===== src/rtl/window_sample_packer_pkg.sv =====
// Shared definitions for the window sample packer and its sibling timer consumers:
// FSM state encodings and the layout of the packed summary record.
package window_sample_packer_pkg;

   localparam logic [0:0] IDLE    = 1'b0;
   localparam logic [0:0] COLLECT = 1'b1;

   localparam int SLOT_W    = 5;
   localparam int COUNT_W   = 5;
   localparam int SUM_EXT_W = 5;

   // Record layout, LSB first: sum | max | count | first
   localparam int SUM_LSB = 0;

   function automatic int rec_width(input int data_w);
      return 3 * SLOT_W + 2 * data_w;
   endfunction

   function automatic int max_lsb(input int data_w);
      return data_w + SUM_EXT_W;
   endfunction

   function automatic int count_lsb(input int data_w);
      return 2 * data_w + SUM_EXT_W;
   endfunction

   function automatic int first_lsb(input int data_w);
      return 2 * data_w + SUM_EXT_W + COUNT_W;
   endfunction

   localparam int REC_W = rec_width(8);

endpackage


===== src/rtl/window_sample_packer_rec_hold_reg.sv =====
// One-entry valid/ready holding register; a load is taken when the slot is empty or
// draining this cycle, otherwise it is refused and the held entry is kept.
module rec_hold_reg #(
   parameter int W = 8
) (
   input  logic         clk,
   input  logic         rst,
   input  logic         load_valid,
   input  logic [W-1:0] load_data,
   output logic         load_ok,
   output logic         out_valid,
   input  logic         out_ready,
   output logic [W-1:0] out_data
);

   logic room;

   assign room    = !out_valid || out_ready;
   assign load_ok = load_valid && room;

   always_ff @(posedge clk) begin
      // NOTE: the data register is reset as well, so a held record never outlives rst.
      if (rst) begin
         out_valid <= 1'b0;
         out_data  <= '0;
      end else if (load_ok) begin
         out_valid <= 1'b1;
         out_data  <= load_data;
      end else if (out_ready) begin
         out_valid <= 1'b0;
      end
   end

endmodule


===== src/rtl/window_sample_packer.sv =====
// Collects samples inside each timer high window and emits one summary record
// (sum, count, max, first slot) per window, counting dropped records and aborted windows.
module window_sample_packer
   import window_sample_packer_pkg::*;
#(
   parameter int DATA_W           = 8,
   parameter int OUTPUT_UP_PERIOD = 16,
   parameter int EMIT_EMPTY       = 0,
   parameter int CNT_W            = 8
) (
   input  logic                clk,
   input  logic                rst,
   input  logic                win_high,
   input  logic [4:0]          slot,
   input  logic                low_start,
   input  logic                in_valid,
   input  logic [DATA_W-1:0]   in_data,
   output logic                rec_valid,
   input  logic                rec_ready,
   output logic [DATA_W+4:0]   rec_sum,
   output logic [4:0]          rec_count,
   output logic [DATA_W-1:0]   rec_max,
   output logic [4:0]          rec_first,
   output logic [CNT_W-1:0]    drop_cnt,
   output logic [CNT_W-1:0]    abort_cnt
);

   localparam int               SUM_W     = DATA_W + SUM_EXT_W;
   localparam int               RW        = rec_width(DATA_W);
   localparam logic [4:0]       LAST_SLOT = 5'(OUTPUT_UP_PERIOD - 1);
   localparam logic [CNT_W-1:0] CNT_MAX   = '1;
   localparam logic [CNT_W-1:0] CNT_ONE   = CNT_W'(1);

   logic [0:0]        state_q, state_n;
   logic [SUM_W-1:0]  sum_q, sum_n;
   logic [4:0]        count_q, count_n;
   logic [DATA_W-1:0] max_q, max_n;
   logic [4:0]        first_q, first_n;
   logic              start, finalize, abort, accept;
   logic              rec_load, rec_load_ok, rec_drop;
   logic [CNT_W-1:0]  drop_q, abort_q;
   logic [RW-1:0]     rec_word_in, rec_word_out;

   always_comb begin
      // NOTE: every signal written here gets a default first, so no latch is inferred.
      state_n  = state_q;
      start    = 1'b0;
      finalize = 1'b0;
      abort    = 1'b0;
      case (state_q)
         IDLE: begin
            if (win_high && slot == '0) begin
               start   = 1'b1;
               state_n = COLLECT;
            end
         end
         COLLECT: begin
            if (low_start) begin
               finalize = 1'b1;
               state_n  = IDLE;
            end else if (!win_high) begin
               abort   = 1'b1;
               state_n = IDLE;
            end else if (slot == '0) begin
               // Timer wrapped without closing the window: count it and restart.
               abort = 1'b1;
               start = 1'b1;
            end
         end
         default: state_n = IDLE;
      endcase
   end

   assign accept = win_high && in_valid && (slot <= LAST_SLOT)
                   && (start || state_q == COLLECT);

   // A start cycle begins from zero rather than adding to stale contents.
   always_comb begin
      sum_n   = start ? '0 : sum_q;
      count_n = start ? '0 : count_q;
      max_n   = start ? '0 : max_q;
      first_n = start ? '0 : first_q;
      if (accept) begin
         if (count_n == '0) first_n = slot;
         if (in_data > max_n) max_n = in_data;
         sum_n   = sum_n + SUM_W'(in_data);
         count_n = count_n + 5'd1;
      end
   end

   assign rec_load    = finalize && (count_n != '0 || EMIT_EMPTY != 0);
   assign rec_drop    = rec_load && !rec_load_ok;
   assign rec_word_in = {first_n, count_n, max_n, sum_n};

   always_ff @(posedge clk) begin
      // NOTE: state registers use non-blocking assignments so every flop samples pre-edge values.
      if (rst) begin
         state_q <= IDLE;
         sum_q   <= '0;
         count_q <= '0;
         max_q   <= '0;
         first_q <= '0;
         drop_q  <= '0;
         abort_q <= '0;
      end else begin
         state_q <= state_n;
         if (state_n == COLLECT) begin
            sum_q   <= sum_n;
            count_q <= count_n;
            max_q   <= max_n;
            first_q <= first_n;
         end else begin
            sum_q   <= '0;
            count_q <= '0;
            max_q   <= '0;
            first_q <= '0;
         end
         if (rec_drop && drop_q != CNT_MAX) drop_q <= drop_q + CNT_ONE;
         if (abort && abort_q != CNT_MAX) abort_q <= abort_q + CNT_ONE;
      end
   end

   rec_hold_reg #(
      .W (RW)
   ) u_rec_hold (
      .clk        (clk),
      .rst        (rst),
      .load_valid (rec_load),
      .load_data  (rec_word_in),
      .load_ok    (rec_load_ok),
      .out_valid  (rec_valid),
      .out_ready  (rec_ready),
      .out_data   (rec_word_out)
   );

   assign rec_sum   = rec_word_out[SUM_LSB +: SUM_W];
   assign rec_max   = rec_word_out[max_lsb(DATA_W) +: DATA_W];
   assign rec_count = rec_word_out[count_lsb(DATA_W) +: COUNT_W];
   assign rec_first = rec_word_out[first_lsb(DATA_W) +: SLOT_W];
   assign drop_cnt  = drop_q;
   assign abort_cnt = abort_q;

endmodule


===== config.mk =====
export PLATFORM = ihp-sg13g2
export DESIGN_NAME = window_sample_packer
export DESIGN_NICKNAME = d
export VERILOG_FILES = /design/src/rtl/window_sample_packer_pkg.sv /design/src/rtl/window_sample_packer_rec_hold_reg.sv /design/src/rtl/window_sample_packer.sv
export SDC_FILE = /design/constraint.sdc
export NUM_CORES = 1
export LEC_CHECK = 0
export BUFFER_PORTS_ARGS = -buffer_cell sg13g2_buf_2
export CORE_MARGIN = 30
export CORE_UTILIZATION = 34
export CTS_BUF_LIST = sg13g2_buf_16
export DETAILED_ROUTE_END_ITERATION = 8
export GPL_TIMING_DRIVEN = 0
export SLEW_MARGIN = 40
export SYNTH_ARGS = -nofsm -noshare
export SYNTH_HDL_FRONTEND = slang
export SYNTH_HIERARCHICAL = 1
export SYNTH_SLANG_ARGS = --single-unit

===== constraint.sdc =====
create_clock -name clk -period 1.96 [get_ports clk]
set_clock_uncertainty 0.05 [all_clocks]
set_input_delay 0.098 -clock clk [delete_from_list [all_inputs] [get_ports clk]]
set_output_delay 0.098 -clock clk [all_outputs]
set_load 0.01 [all_outputs]

Yosys cells after proc, flatten, opt, wreduce, memory -nomap -nowiden
Index checks and enable logic that the tools add are counted.

cells by class
  multiplexer cells = 25
  $lt $le $gt $ge = 2
  $add $sub $neg = 4
  eq/ne operators = 2
  reductions and logical operators = 18
  bitwise operators = 2

operators by type and width
  kind                                                            count
  two-way mux 13 bit                                              2
  two-way mux 5 bit                                               5
  two-way mux 8 bit                                               3
  adder 8 x 1 -> 8 bit, second input constant                     2
  != test 8 bit, second input constant                            2
  adder 13 x 8 -> 13 bit                                          1
  two-way mux 1 bit                                               13
  zero test 5 bit                                                 2
  logical AND 1 bit                                               9
  > comparator 8 bit                                              1
  adder 5 x 1 -> 5 bit, second input constant                     1
  less-or-equal comparator 5 x 4 -> 1 bit, second input constant  1
  nonzero test 5 bit                                              1
  one-hot mux 1 bit (2 select lines)                              2
  zero test 1 bit                                                 2
  logical OR 1 bit                                                2
  inverter 1 bit                                                  2
  nonzero test 2 bit                                              1
  OR reduction 2 bit                                              1

word-level totals
  input port bits = 19
  output and inout bits = 48
  bits in registers = 80
  word-level logic and storage cells = 62

Depth between registers and ports, before layout
Gate-level depths: netlist of the first run.

  word-level depth = 14
  mapped depth = 14
  gate-level depth less buffers = 10

Hierarchy
The synthesis of the first run kept the hierarchy.

modules (own cells, without submodules)
  module                times used  cells each  seq. area each (um^2)  area an instance (um^2)
  window_sample_packer  1           442         2,351.5                6,056.2
  rec_hold_reg          1           141         1,567.6                2,948.4

Worst setup path before layout of the first run
OpenSTA, ideal clock, no wires.

  path kind = input to register
  start = input slot[4]
  end = register drop_q[2] (netlist: drop_cnt[2])
  path buffers = 3
  required time = 1,792 ps
  setup slack = 109 ps
  library setup time = 118 ps
  data arrival time = 1,683 ps
  stages = 13
  cells stage by stage = or4_1 > nor4_2 > or2_1 > mux2_1 > a21oi_1 > and2_1 > buf_8 > buf_16 > nand2b_1 > a221oi_1 > buf_2 > nand3_1 > mux2_1

between the ends
  longest elaborated chain between the ends = 14
  elaborated cells between the ends (all ways) = 20
  classes of those cells = 1 x add/sub; 1 x order compare; 7 x mux; 11 x reduce/logical

RTL lines
  item                                                       RTL line                                                source
  start, declared                                            window_sample_packer.sv:14                              input logic [4:0] slot,
  zero test 5 bit                                            window_sample_packer.sv:52, window_sample_packer.sv:64
  two-way mux 1 bit                                          window_sample_packer.sv:64                              end else if (slot == '0) begin
  two-way mux 1 bit                                          window_sample_packer.sv:61                              end else if (!win_high) begin
  two-way mux 1 bit                                          window_sample_packer.sv:58                              if (low_start) begin
  one-hot mux 1 bit (2 select lines)                         window_sample_packer.sv:50                              case (state_q)
  two-way mux 5 bit or logical OR 1 bit (tied branches)      window_sample_packer.sv:80, window_sample_packer.sv:75
  adder 5 x 1 -> 5 bit or logical AND 1 bit (tied branches)  window_sample_packer.sv:87, window_sample_packer.sv:75
  two-way mux 5 bit *                                        window_sample_packer.sv:83                              if (accept) begin
  nonzero test 5 bit *                                       window_sample_packer.sv:91                              assign rec_load = finalize && (count_n != '0 || EMIT_EMPTY != 0);
  logical AND 1 bit *                                        window_sample_packer.sv:91
  named net rec_load                                         window_sample_packer.sv:40                              logic rec_load, rec_load_ok, rec_drop;
  logical AND 1 bit *                                        window_sample_packer_rec_hold_reg.sv:19                 assign load_ok = load_valid && room;
  named net rec_load_ok                                      window_sample_packer.sv:40
  zero test 1 bit *                                          window_sample_packer.sv:92                              assign rec_drop = rec_load && !rec_load_ok;
  logical AND 1 bit *                                        window_sample_packer.sv:92
  logical AND 1 bit *                                        window_sample_packer.sv:118                             if (rec_drop && drop_q != CNT_MAX) drop_q <= drop_q + CNT_ONE;
  end signal, assigned                                       window_sample_packer.sv:118
  end, declared                                              window_sample_packer.sv:41                              logic [CNT_W-1:0] drop_q, abort_q;

Mark *: on every way through the listed nets, which the timed path passes. The rest lies on a longest branch.
A chain may end at the register's enable or synchronous reset.

Final worst setup path of the first run
  start = register state_q
  end = register drop_q[2] (netlist: drop_cnt[2])

between the ends
  longest elaborated chain between the ends = 11
  elaborated cells between the ends (all ways) = 14
  classes of those cells = 1 x add/sub; 4 x mux; 1 x bitwise; 8 x reduce/logical

RTL lines
  item                                                       RTL line                                                source
  start, declared                                            window_sample_packer.sv:34                              logic [0:0] state_q, state_n;
  start signal, assigned                                     window_sample_packer.sv:106                             state_q <= state_n;
  inverter 1 bit                                             --
  one-hot mux 1 bit (2 select lines)                         window_sample_packer.sv:50
  two-way mux 5 bit or logical OR 1 bit (tied branches)      window_sample_packer.sv:80, window_sample_packer.sv:75
  adder 5 x 1 -> 5 bit or logical AND 1 bit (tied branches)  window_sample_packer.sv:87, window_sample_packer.sv:75
  two-way mux 5 bit                                          window_sample_packer.sv:83
  nonzero test 5 bit                                         window_sample_packer.sv:91
  logical AND 1 bit *                                        window_sample_packer.sv:91
  named net rec_load                                         window_sample_packer.sv:40
  logical AND 1 bit *                                        window_sample_packer_rec_hold_reg.sv:19
  named net rec_load_ok                                      window_sample_packer.sv:40
  zero test 1 bit *                                          window_sample_packer.sv:92
  logical AND 1 bit *                                        window_sample_packer.sv:92
  logical AND 1 bit *                                        window_sample_packer.sv:118

Marks and branches as above.

==> impl_metrics.toml, run 1 <==
[floorplanning]
die_area_um2 = 49600
die_h_um = 223
row_count = 42
core_um2 = 25800
initial_utilization_pct = 35.0
pin_count = 67
die_w_um = 223
nWellTaps = 0

[timing]
slew_viol_final = 0
drv_fanout = 1
fin_ws_ns = 0.0901
min_period_ns = 1.87
relSlewSlack_pct = 87.9
fmax_mhz = 535
setup_tns_ns = 0
finalSetupViolations = 0
finalCritPeriodShare_pct = 95.4
rsz0062_at_grt = "yes"
worst_pin_slew_ns = 0.302
hold_viol = 0

[routing]
routed-wl-metal3_um = 9440
drt_iter0_drc = 259
ant_nets = 0
post_drt_wl_per_cell_um = 24.8
routed_wl_um = 19800
viasPerCell = 5.55
wl_metal4_um = 667
via_count = 4430
drt_first_pass_iters = 6
wirelength_metal2_um = 9700
drc = 0

[setup_path]
critPathCaptureType = "flop"
cp_max_fo = 8
path_cells = "and2_1 > nor4_2 > buf_1 > nor3_2 > mux2_2 > a21oi_2 > and2_2 > buf_16 > buf_16 > nand2b_1 > a221oi_1 > buf_2 > buf_8 > nand3_1 > mux2_1"
critPathRequiredTime_ns = 2.01
start_kind = "flop"
slowest_stage = "dfrbpq_2"
slowest_delay_ns = 0.21
arrival_ns = 1.92
regToRegSetupSlack_ns = 0.09
crit_type = "reg -> reg"
cp_common_cell = "buf_16"

[global_routing]
grt_usage_pct = 5.50
antenna_found_initial = 0
grt_first_pass_wirelength_um = 30300
grt_max_degree = 17
overflow = 0
grt_pass1_vias = 4569

[cts]
cts_tree = "done"
cts_buffer_depth = 2
htree_levels = 4
hold_buffers = 0
clock_sinks = 80
cts_buffers = 17
clock_latency_ns = 0.22
clk_pin_slew_ns = 0.02
cts_root_buf = "buf_16"

[synthesis]
yosysMostFrequentCell = "dfrbpq_1"
synth_cell_type_count = 32
synth_top_area_cell = "dfrbpq_1"
yosysTopAreaCellShare_pct = 43.5
synthCells = 583
ys_seq_elements = 80
yosys_warnings = 4
seq_area_frac_synth_pct = 43.5
synth-main-ff-cell = "dfrbpq_1"
avgSynthCellArea_um2 = 15.4
synthTopCellsByCount = "dfrbpq_1 (80), nor2b_1 (68), nand2_1 (45)"
synth.area.top_cells = "dfrbpq_1 (44%), mux2_1 (7.7%), nor2b_1 (6.9%)"
netlist_area_um2 = 9000

[power_and_ir_drop]
p_leak_uw = 0.948
ir_drop_mv = 26.7
p_per_area_nw_per_um2 = 358

[placed_design]
pre_cts_ws_ns = -0.760
dpl.hpwl_um = 15700
io_buffer_count = 57
gp_congestion = 0.512

[flow_run]
maxCapViolCount = 0

[worst_hold_path]
hold_path_class = "in -> reg"

[finish]
area_growth_pct = 27.4
n_antenna_cell = 0
drive_gt1_share_pct = 15.4
nets = 819

[outcome]
violations = "max-fanout violations"
run_status = "finished, violations left"
[per-layer routing]
layer	vias up	share of wire, %	track usage (%)
Metal1	2393	-	-
Metal2	1921	49	12.6
Metal3	114	48	9.61
Metal4	2	3.4	0.0802
Metal5	-	0.15	0
[final timing paths]
| path | start | end | cells after the start |
|---|---|---|---|
| hold / removal | rec_ready | u_rec_hold/out_valid$_SDFFE_PP0P_ | 3 |
| setup / recovery | state_q$_SDFF_PP0_ | drop_cnt[2]$_SDFFE_PP0P_ | 15 |
| setup reg to reg | state_q$_SDFF_PP0_ | drop_cnt[2]$_SDFFE_PP0P_ | 15 |
| hold reg to reg | drop_cnt[7]$_SDFFE_PP0P_ | drop_cnt[7]$_SDFFE_PP0P_ | 2 |
[power breakdown]
group	total, uW	internal (uW)	switching (uW)
logic	112	31.0	81.3
registers	2210	2210	0.171
clock network	1780	1250	532
total	4110	3490	614
[cells in the final DEF (no fill, tap or decap), types with 6 or more instances in the layout]
cell,n
a21o_1,13
a21oi_1,41
a22oi_1,7
and2_1,29
and3_1,9
buf_1,72
buf_16,21
buf_2,81
dfrbpq_1,79
inv_1,24
mux2_1,37
nand2_1,44
nand2b_1,15
nand3_1,36
nand4_1,15
nor2_1,31
nor2b_1,68
nor3_1,6
o21ai_1,23
or2_1,11
tiehi,80
xnor2_1,10
[repair_timing]
item	in CTS	in global routing
endpoints found under the setup margin	52	43
pin swaps	8	12
gates resized for setup	19	19
setup buffers	14	18
[critical path: cells and delay by family, from the launching register on]
kind                   cells  cell delay [ns]
buffers and inverters      5             0.45
flip-flops                 1             0.21
AO/OA/AOI/OAI              2             0.19
multiplexers               2             0.28
AND/OR/NAND/NOR            6             0.57
[cells by family (layout without fill, tap and decap cells)]
logic type / Yosys count / after routing / share of synthesized area, %
XOR/XNOR: 14 / 14 / 2.26
multiplexers: 40 / 40 / 8.10
AO/OA/AOI/OAI: 90 / 90 / 10.0
flip-flops: 80 / 80 / 43.5
buffers and inverters: 69 / 206 / 6.79
AND/OR/NAND/NOR: 288 / 288 / 29.1
other: 2 / 80 / 0.161
[flip-flops by register name, summed over array words and instances, names as in the netlist, 5 cells and up]
name                 flops
u_rec_hold/out_data     31
sum_q                   13
abort_cnt                8
drop_cnt                 8
max_q                    8
count_q                  5
first_q                  5
[final cells by class]
type                            count  area, um^2
Multi-Input combinational cell    432        4500
Buffer                             41         437
Fill cell                        1611       14300
Clock buffer                       17         771
Inverter                           25         138
Tie cell                           80         581
Sequential cell                    80        3920
Timing Repair Buffer              123        1120
[metrics by stage]
step | hold slack, ns | instances | area (um^2) | power (uW) | utilization, %
3_3_place_gp | 0.253 | 718 | 10100 | 2330 | 39.2
3_5_place_dp | 0.270 | 752 | 10300 | 2340 | 40.1
2_1_floorplan | 0.199 | 661 | 9570 | 2300 | -
5_1_grt | 0.0557 | 798 | 11500 | 4210 | 44.5
4_1_cts | 0.0404 | 781 | 11300 | 4140 | 43.8
6_report | 0.0698 | 798 | 11500 | 4110 | 44.5
Power figures use the tool's default switching activity.
==> inputs of run 2 (changes only) <==
==> constraint.sdc (replaced) <==
create_clock -name clk -period 1.75 [get_ports clk]
set_clock_uncertainty 0.05 [all_clocks]
set_input_delay 0.0875 -clock clk [delete_from_list [all_inputs] [get_ports clk]]
set_output_delay 0.0875 -clock clk [all_outputs]
set_load 0.01 [all_outputs]
==> run 2 against run 1 <==
The run ends with max-fanout violations, negative setup slack unresolved; worst setup slack got worse by 0.15 ns; first-iteration DRC count unchanged; combinational power increased by 21%; sequential cell count unchanged; routed wire length increased by 5.7%; core utilization increased by 2.4 points; sequential power increased by 12%; sequential share of layout area decreased by 1.7 points; non-clock buffer count increased by 29; via count increased by 3.4%; critical path depth unchanged; clock power increased by 12%; critical path type unchanged; critical endpoint is now drop_cnt[0]$_SDFFE_PP0P_; largest cell class unchanged.
==> impl_metrics.toml, run 2 (synthesized netlist as in run 1, its figures left out) <==
[setup_path]
rr_worst_depth = 15
path_cells = "and2_1 > nor4_2 > buf_2 > nor3_2 > mux2_2 > a21oi_2 > and2_2 > buf_16 > nand2b_1 > a221oi_1 > buf_2 > buf_8 > buf_2 > xnor2_1 > nor2_1"
crit_type = "reg -> reg"
path_buf_inv = 5
critPathCaptureType = "flop"
critPathTopFamily = "simple AND/OR/NAND/NOR gates"
r2r-end = "drop_cnt[0]$_SDFFE_PP0P_"
worst-path-stages = 15
regToRegSetupSlack_ns = -0.06
arrival_ns = 1.85
slowest_delay_ns = 0.21
regToRegStartpoint = "state_q$_SDFF_PP0_"
slowest_stage = "dfrbpq_2"
cp_max_fo = 8
critPathRequiredTime_ns = 1.79
cp_common_cell = "buf_2"
start_kind = "flop"

[power_and_ir_drop]
ir_drop_mv = 12.0
p_per_area_nw_per_um2 = 382
p_comb_share_pct = 3.0
p_sw_share_pct = 15.1
pwr-share-seq_pct = 53.7
p_sw_uw = 699
intPower_uw = 3920
clockPowerShare_pct = 43.4
p_leak_uw = 0.925

[floorplanning]
die_w_um = 223
pin_count = 67
initial_utilization_pct = 35.0
nWellTaps = 0
row_count = 42
die_h_um = 223
die_area_um2 = 49600
core_um2 = 25800

[finish]
nFillCells = 1559
n_antenna_cell = 0
reg_top3 = "u_rec_hold/out_data (31), sum_q (13)"
area_growth_pct = 34.3
layout_commonest_cell = "buf_1"
largest_register = "u_rec_hold/out_data"
drive_gt1_share_pct = 19.2
post-route-cell-area_um2 = 12100
largest_reg_flops = 31
nets = 848
final_cell_mix = "buf_1 (85), buf_2 (82), tiehi (80), dfrbpq_1 (78), nor2b_1 (58)"

[placed_design]
dpl.hpwl_um = 15900
io_buffer_count = 57
gp_congestion = 0.510
postPlaceCellArea_um2 = 10300
pre_cts_ws_ns = -0.922

[routing]
viasPerCell = 5.54
post_drt_wl_per_cell_um = 25.4
ant_nets = 0
routed_wl_um = 21000
drt_iter0_drc = 259
drc = 0
via_count = 4579
drt_first_pass_iters = 4

[worst_hold_path]
min_from = "rec_ready"
hold_end = "u_rec_hold/out_valid$_SDFFE_PP0P_"
whs_path_depth = 3
hold_path_class = "in -> reg"

[timing]
relSlewSlack_pct = 87.8
slew_viol_final = 0
fin_ws_ns = -0.0599
drv_fanout = 1
finalSetupViolations = 9
rsz0062_at_grt = "yes"
worst_pin_slew_ns = 0.306
finalCritPeriodShare_pct = 103
fmax_mhz = 553
hold_viol = 0
min_period_ns = 1.81

[global_routing]
grt_pass1_vias = 4535
grt_max_degree = 17
overflow = 0
grt_usage_pct = 5.57
antenna_found_initial = 0
grt_first_pass_wirelength_um = 30400

[outcome]
run_status = "finished, violations left"
violations = "max-fanout violations, negative setup slack"

[cts]
htree_levels = 4
clock_sinks = 80
clock_latency_ns = 0.22
cts_buffers = 17
cts_root_buf = "buf_16"
clk_pin_slew_ns = 0.02
cts_buffer_depth = 2
cts_tree = "done"

[flow_run]
maxCapViolCount = 0
==> run 2: cell types whose count changed in the layout (fill, tap and decap cells not counted), sizes merged <==
cell,previous run,this run
buf,181,210
==> run 2: worst max-delay path by stage <==
stage / endpoint / start
floorplan: drop_cnt[2]$_SDFFE_PP0P_ / slot[4]
global placement: drop_cnt[2]$_SDFFE_PP0P_ / slot[4]
detailed placement: drop_cnt[2]$_SDFFE_PP0P_ / slot[4]
CTS: drop_cnt[2]$_SDFFE_PP0P_ / state_q$_SDFF_PP0_
global route: u_rec_hold/out_data[17]$_SDFFE_PP0P_ / state_q$_SDFF_PP0_
finish: drop_cnt[0]$_SDFFE_PP0P_ / state_q$_SDFF_PP0_
==> run 2: timing repair <==
item / CTS / global route
setup endpoints to repair: 65 / 55
resized for setup: 40 / 71
hold buffers: 0 / 0
setup buffers: 25 / 41
pin swaps: 14 / 31
==> run 2: per-layer routing <==
| metal | global-route usage, % | routed length [um] |
|---|---|---|
| Metal5 | 0 | 0 |
| Metal3 | 9.43 | 9590 |
| Metal2 | 12.9 | 10300 |
| Metal4 | 0.321 | 1050 |
==> run 2: power groups by stage <==
stage               combinational (uW)  clock (uW)  sequential [uW]
floorplan                         76.9           0             2500
detailed placement                 122           0             2500
global placement                   111           0             2500
finish                             136        2000             2480
CTS                                124        2050             2480
global route                       152        2120             2480
==> run 2: area by class of cell <==
class | count | area [um^2] | share of cell area [%]
multi-input combinational | 432 | 4580 | 37.9
clock buffer | 17 | 771 | 6.38
buffer | 37 | 426 | 3.53
sequential | 80 | 3920 | 32.4
tie | 80 | 581 | 4.80
inverter | 25 | 138 | 1.14
timing repair buffer | 156 | 1670 | 13.8
==> run 2: stage by stage <==
step	TNS, ns	power (uW)	utilization [%]	hold slack [ns]	instances
after floorplan	-0.111	2570	-	0.189	661
after global placement	-9.66	2610	39.2	0.253	718
after detailed placement	-28.08	2620	40.1	0.257	752
after CTS	-3.15	4650	44.5	0.0368	792
after global routing	-2.70	4750	47.0	0.0384	827
final	-0.343	4620	47.0	0.0557	827
==> run 2: tightest hold or removal path, cell delays in order <==
cell and delay [ns]:
buf_2 0.05, nand2b_1 0.07, a21oi_1 0.07
==> inputs of run 3 (changes only) <==
--- a/config.mk
+++ b/config.mk
@@ -11,6 +11,7 @@
 export CTS_BUF_LIST = sg13g2_buf_16
 export DETAILED_ROUTE_END_ITERATION = 8
 export GPL_TIMING_DRIVEN = 0
+export REMOVE_ABC_BUFFERS = 1
 export SLEW_MARGIN = 40
 export SYNTH_ARGS = -nofsm -noshare
 export SYNTH_HDL_FRONTEND = slang
==> run 3 against run 2 <==
The flow still finishes with violations (max-fanout violations, negative setup slack); clock power hardly changed; final cell count is 2.7% lower; global-route usage is 0.26 points lower; combinational power is 5% lower; first-iteration DRC count is 22% lower; critical endpoint is now drop_cnt[2]$_SDFFE_PP0P_.
==> impl_metrics.toml, run 3 (synthesized netlist as in run 1, its figures left out) <==
[timing]
timing.hold.ws_ns = 0.0666
hold_viol = 0
slew_viol_final = 0
fin_ws_ns = -0.179
drv_fanout = 1
worst_pin_slew_ns = 0.336
finalSetupViolations = 27
fmax_mhz = 518
relSlewSlack_pct = 86.6
min_period_ns = 1.93
setup_tns_ns = -2.60
finalCritPeriodShare_pct = 110
rsz0062_at_grt = "yes"

[global_routing]
antenna_found_initial = 0
grt_pass1_vias = 4586
grt_first_pass_wirelength_um = 30200
grt_max_degree = 17
grt_usage_pct = 5.31
overflow = 0

[power_and_ir_drop]
p_leak_uw = 0.949
ir_drop_mv = 14.0
p_per_area_nw_per_um2 = 397

[routing]
post_drt_wl_per_cell_um = 24.7
drc = 0
wl_metal4_um = 558
drt_first_pass_iters = 8
viasPerCell = 5.67
via_count = 4567
routed-wl-metal3_um = 9300
top_layer_used = "Metal5"
drt_iter0_drc = 202
ant_nets = 0
routed_wl_um = 19900
wirelength_metal2_um = 10000

[worst_hold_path]
min_from = "rec_ready"
hold_path_class = "in -> reg"
whs_path_depth = 3

[placed_design]
gp_congestion = 0.552
io_buffer_count = 66
dpl.hpwl_um = 14500
pre_cts_ws_ns = -1.08

[finish]
area_growth_pct = 29.3
reg_top3 = "u_rec_hold/out_data (31), sum_q (13)"
drive_gt1_share_pct = 17.5
multiInputGateArea_um2 = 4580
largest_reg_flops = 31
layout_commonest_cell = "tiehi"
ff_latch_area_um2 = 3920
largest_register = "u_rec_hold/out_data"
postLayoutCoreUtil_pct = 45.2
nFillCells = 1553
final_cell_mix = "tiehi (80), dfrbpq_1 (79), buf_2 (79), buf_1 (75), nor2b_1 (62)"
nets = 826
n_antenna_cell = 0

[setup_path]
critPathRequiredTime_ns = 1.80
worst-path-stages = 13
path_cells = "buf_1 > nand2_1 > or2_1 > nor3_1 > xnor2_1 > a21oi_2 > and2_2 > buf_8 > nand2b_1 > a221oi_1 > buf_2 > nand3_1 > mux2_1"
critPathTopFamily = "simple AND/OR/NAND/NOR gates"
cp_max_fo = 5
arrival_ns = 1.98
slowest_delay_ns = 0.22
start_kind = "flop"
path_buf_inv = 3
crit_type = "reg -> reg"
crit_start = "state_q$_SDFF_PP0_"
critPathCaptureType = "flop"
slowest_stage = "xnor2_1"
rr_worst_depth = 13
regToRegStartpoint = "state_q$_SDFF_PP0_"

[flow_run]
maxCapViolCount = 0

[floorplanning]
die_h_um = 223
die_w_um = 223
initial_utilization_pct = 35.0
pin_count = 67
die_area_um2 = 49600
core_um2 = 25800
nWellTaps = 0
row_count = 42

[cts]
cts_buffer_depth = 2
clk_pin_slew_ns = 0.02
cts_buffers = 17
cts_root_buf = "buf_16"
cts_tree = "done"
clock_sinks = 80
clock_latency_ns = 0.22
htree_levels = 4

[outcome]
violations = "max-fanout violations, negative setup slack"
run_status = "finished, violations left"
==> run 3: cell count changes in the layout (fill, tap and decap cells not counted), sizes merged <==
cell  before  now
buf      210  188
==> run 3: through the flow <==
step	power [uW]	area, um^2	instances
global route	4720	11600	805
global placement	2600	9690	683
floorplan	2550	9100	617
CTS	4640	11400	793
detailed placement	2610	10100	734
finish	4620	11600	805
==> run 3: tightest hold or removal path, cell delays in order <==
cell	delay, ns
buf_2	0.05
nand2b_1	0.08
a21oi_1	0.07
==> run 3: layer usage <==
layer / track usage (%) / up-vias
Metal5: 0 / -
Metal1: - / 2403
Metal4: 0 / 4
Metal3: 9.04 / 97
Metal2: 12.6 / 2063
==> run 3: area by class of cell <==
cell class | instances | area share [%]
Clock buffer | 17 | 6.62
Inverter | 25 | 1.17
Multi-Input combinational cell | 432 | 39.3
Sequential cell | 80 | 33.7
Tie cell | 80 | 4.99
Timing Repair Buffer | 171 | 14.3
==> run 3: path summary, 6_finish.rpt <==
check,to,slack (ns)
max,drop_cnt[2]$_SDFFE_PP0P_,-0.18
min,u_rec_hold/out_valid$_SDFFE_PP0P_,0.07
max reg2reg,drop_cnt[2]$_SDFFE_PP0P_,-0.18
min reg2reg,abort_cnt[7]$_SDFFE_PP0P_,0.26
==> run 3: where the power goes <==
group | internal [uW] | total (uW) | switching [uW]
clock network | 1400 | 2010 | 611
logic | 38.1 | 129 | 90.8
registers | 2480 | 2480 | 0.150
==> run 3: what timing repair did <==
action                     4_1_cts  5_1_grt
pin swaps                       20       21
setup endpoints to repair       51       46
setup buffers                   44       18
hold buffers                     0        0
gates resized for setup         46       26
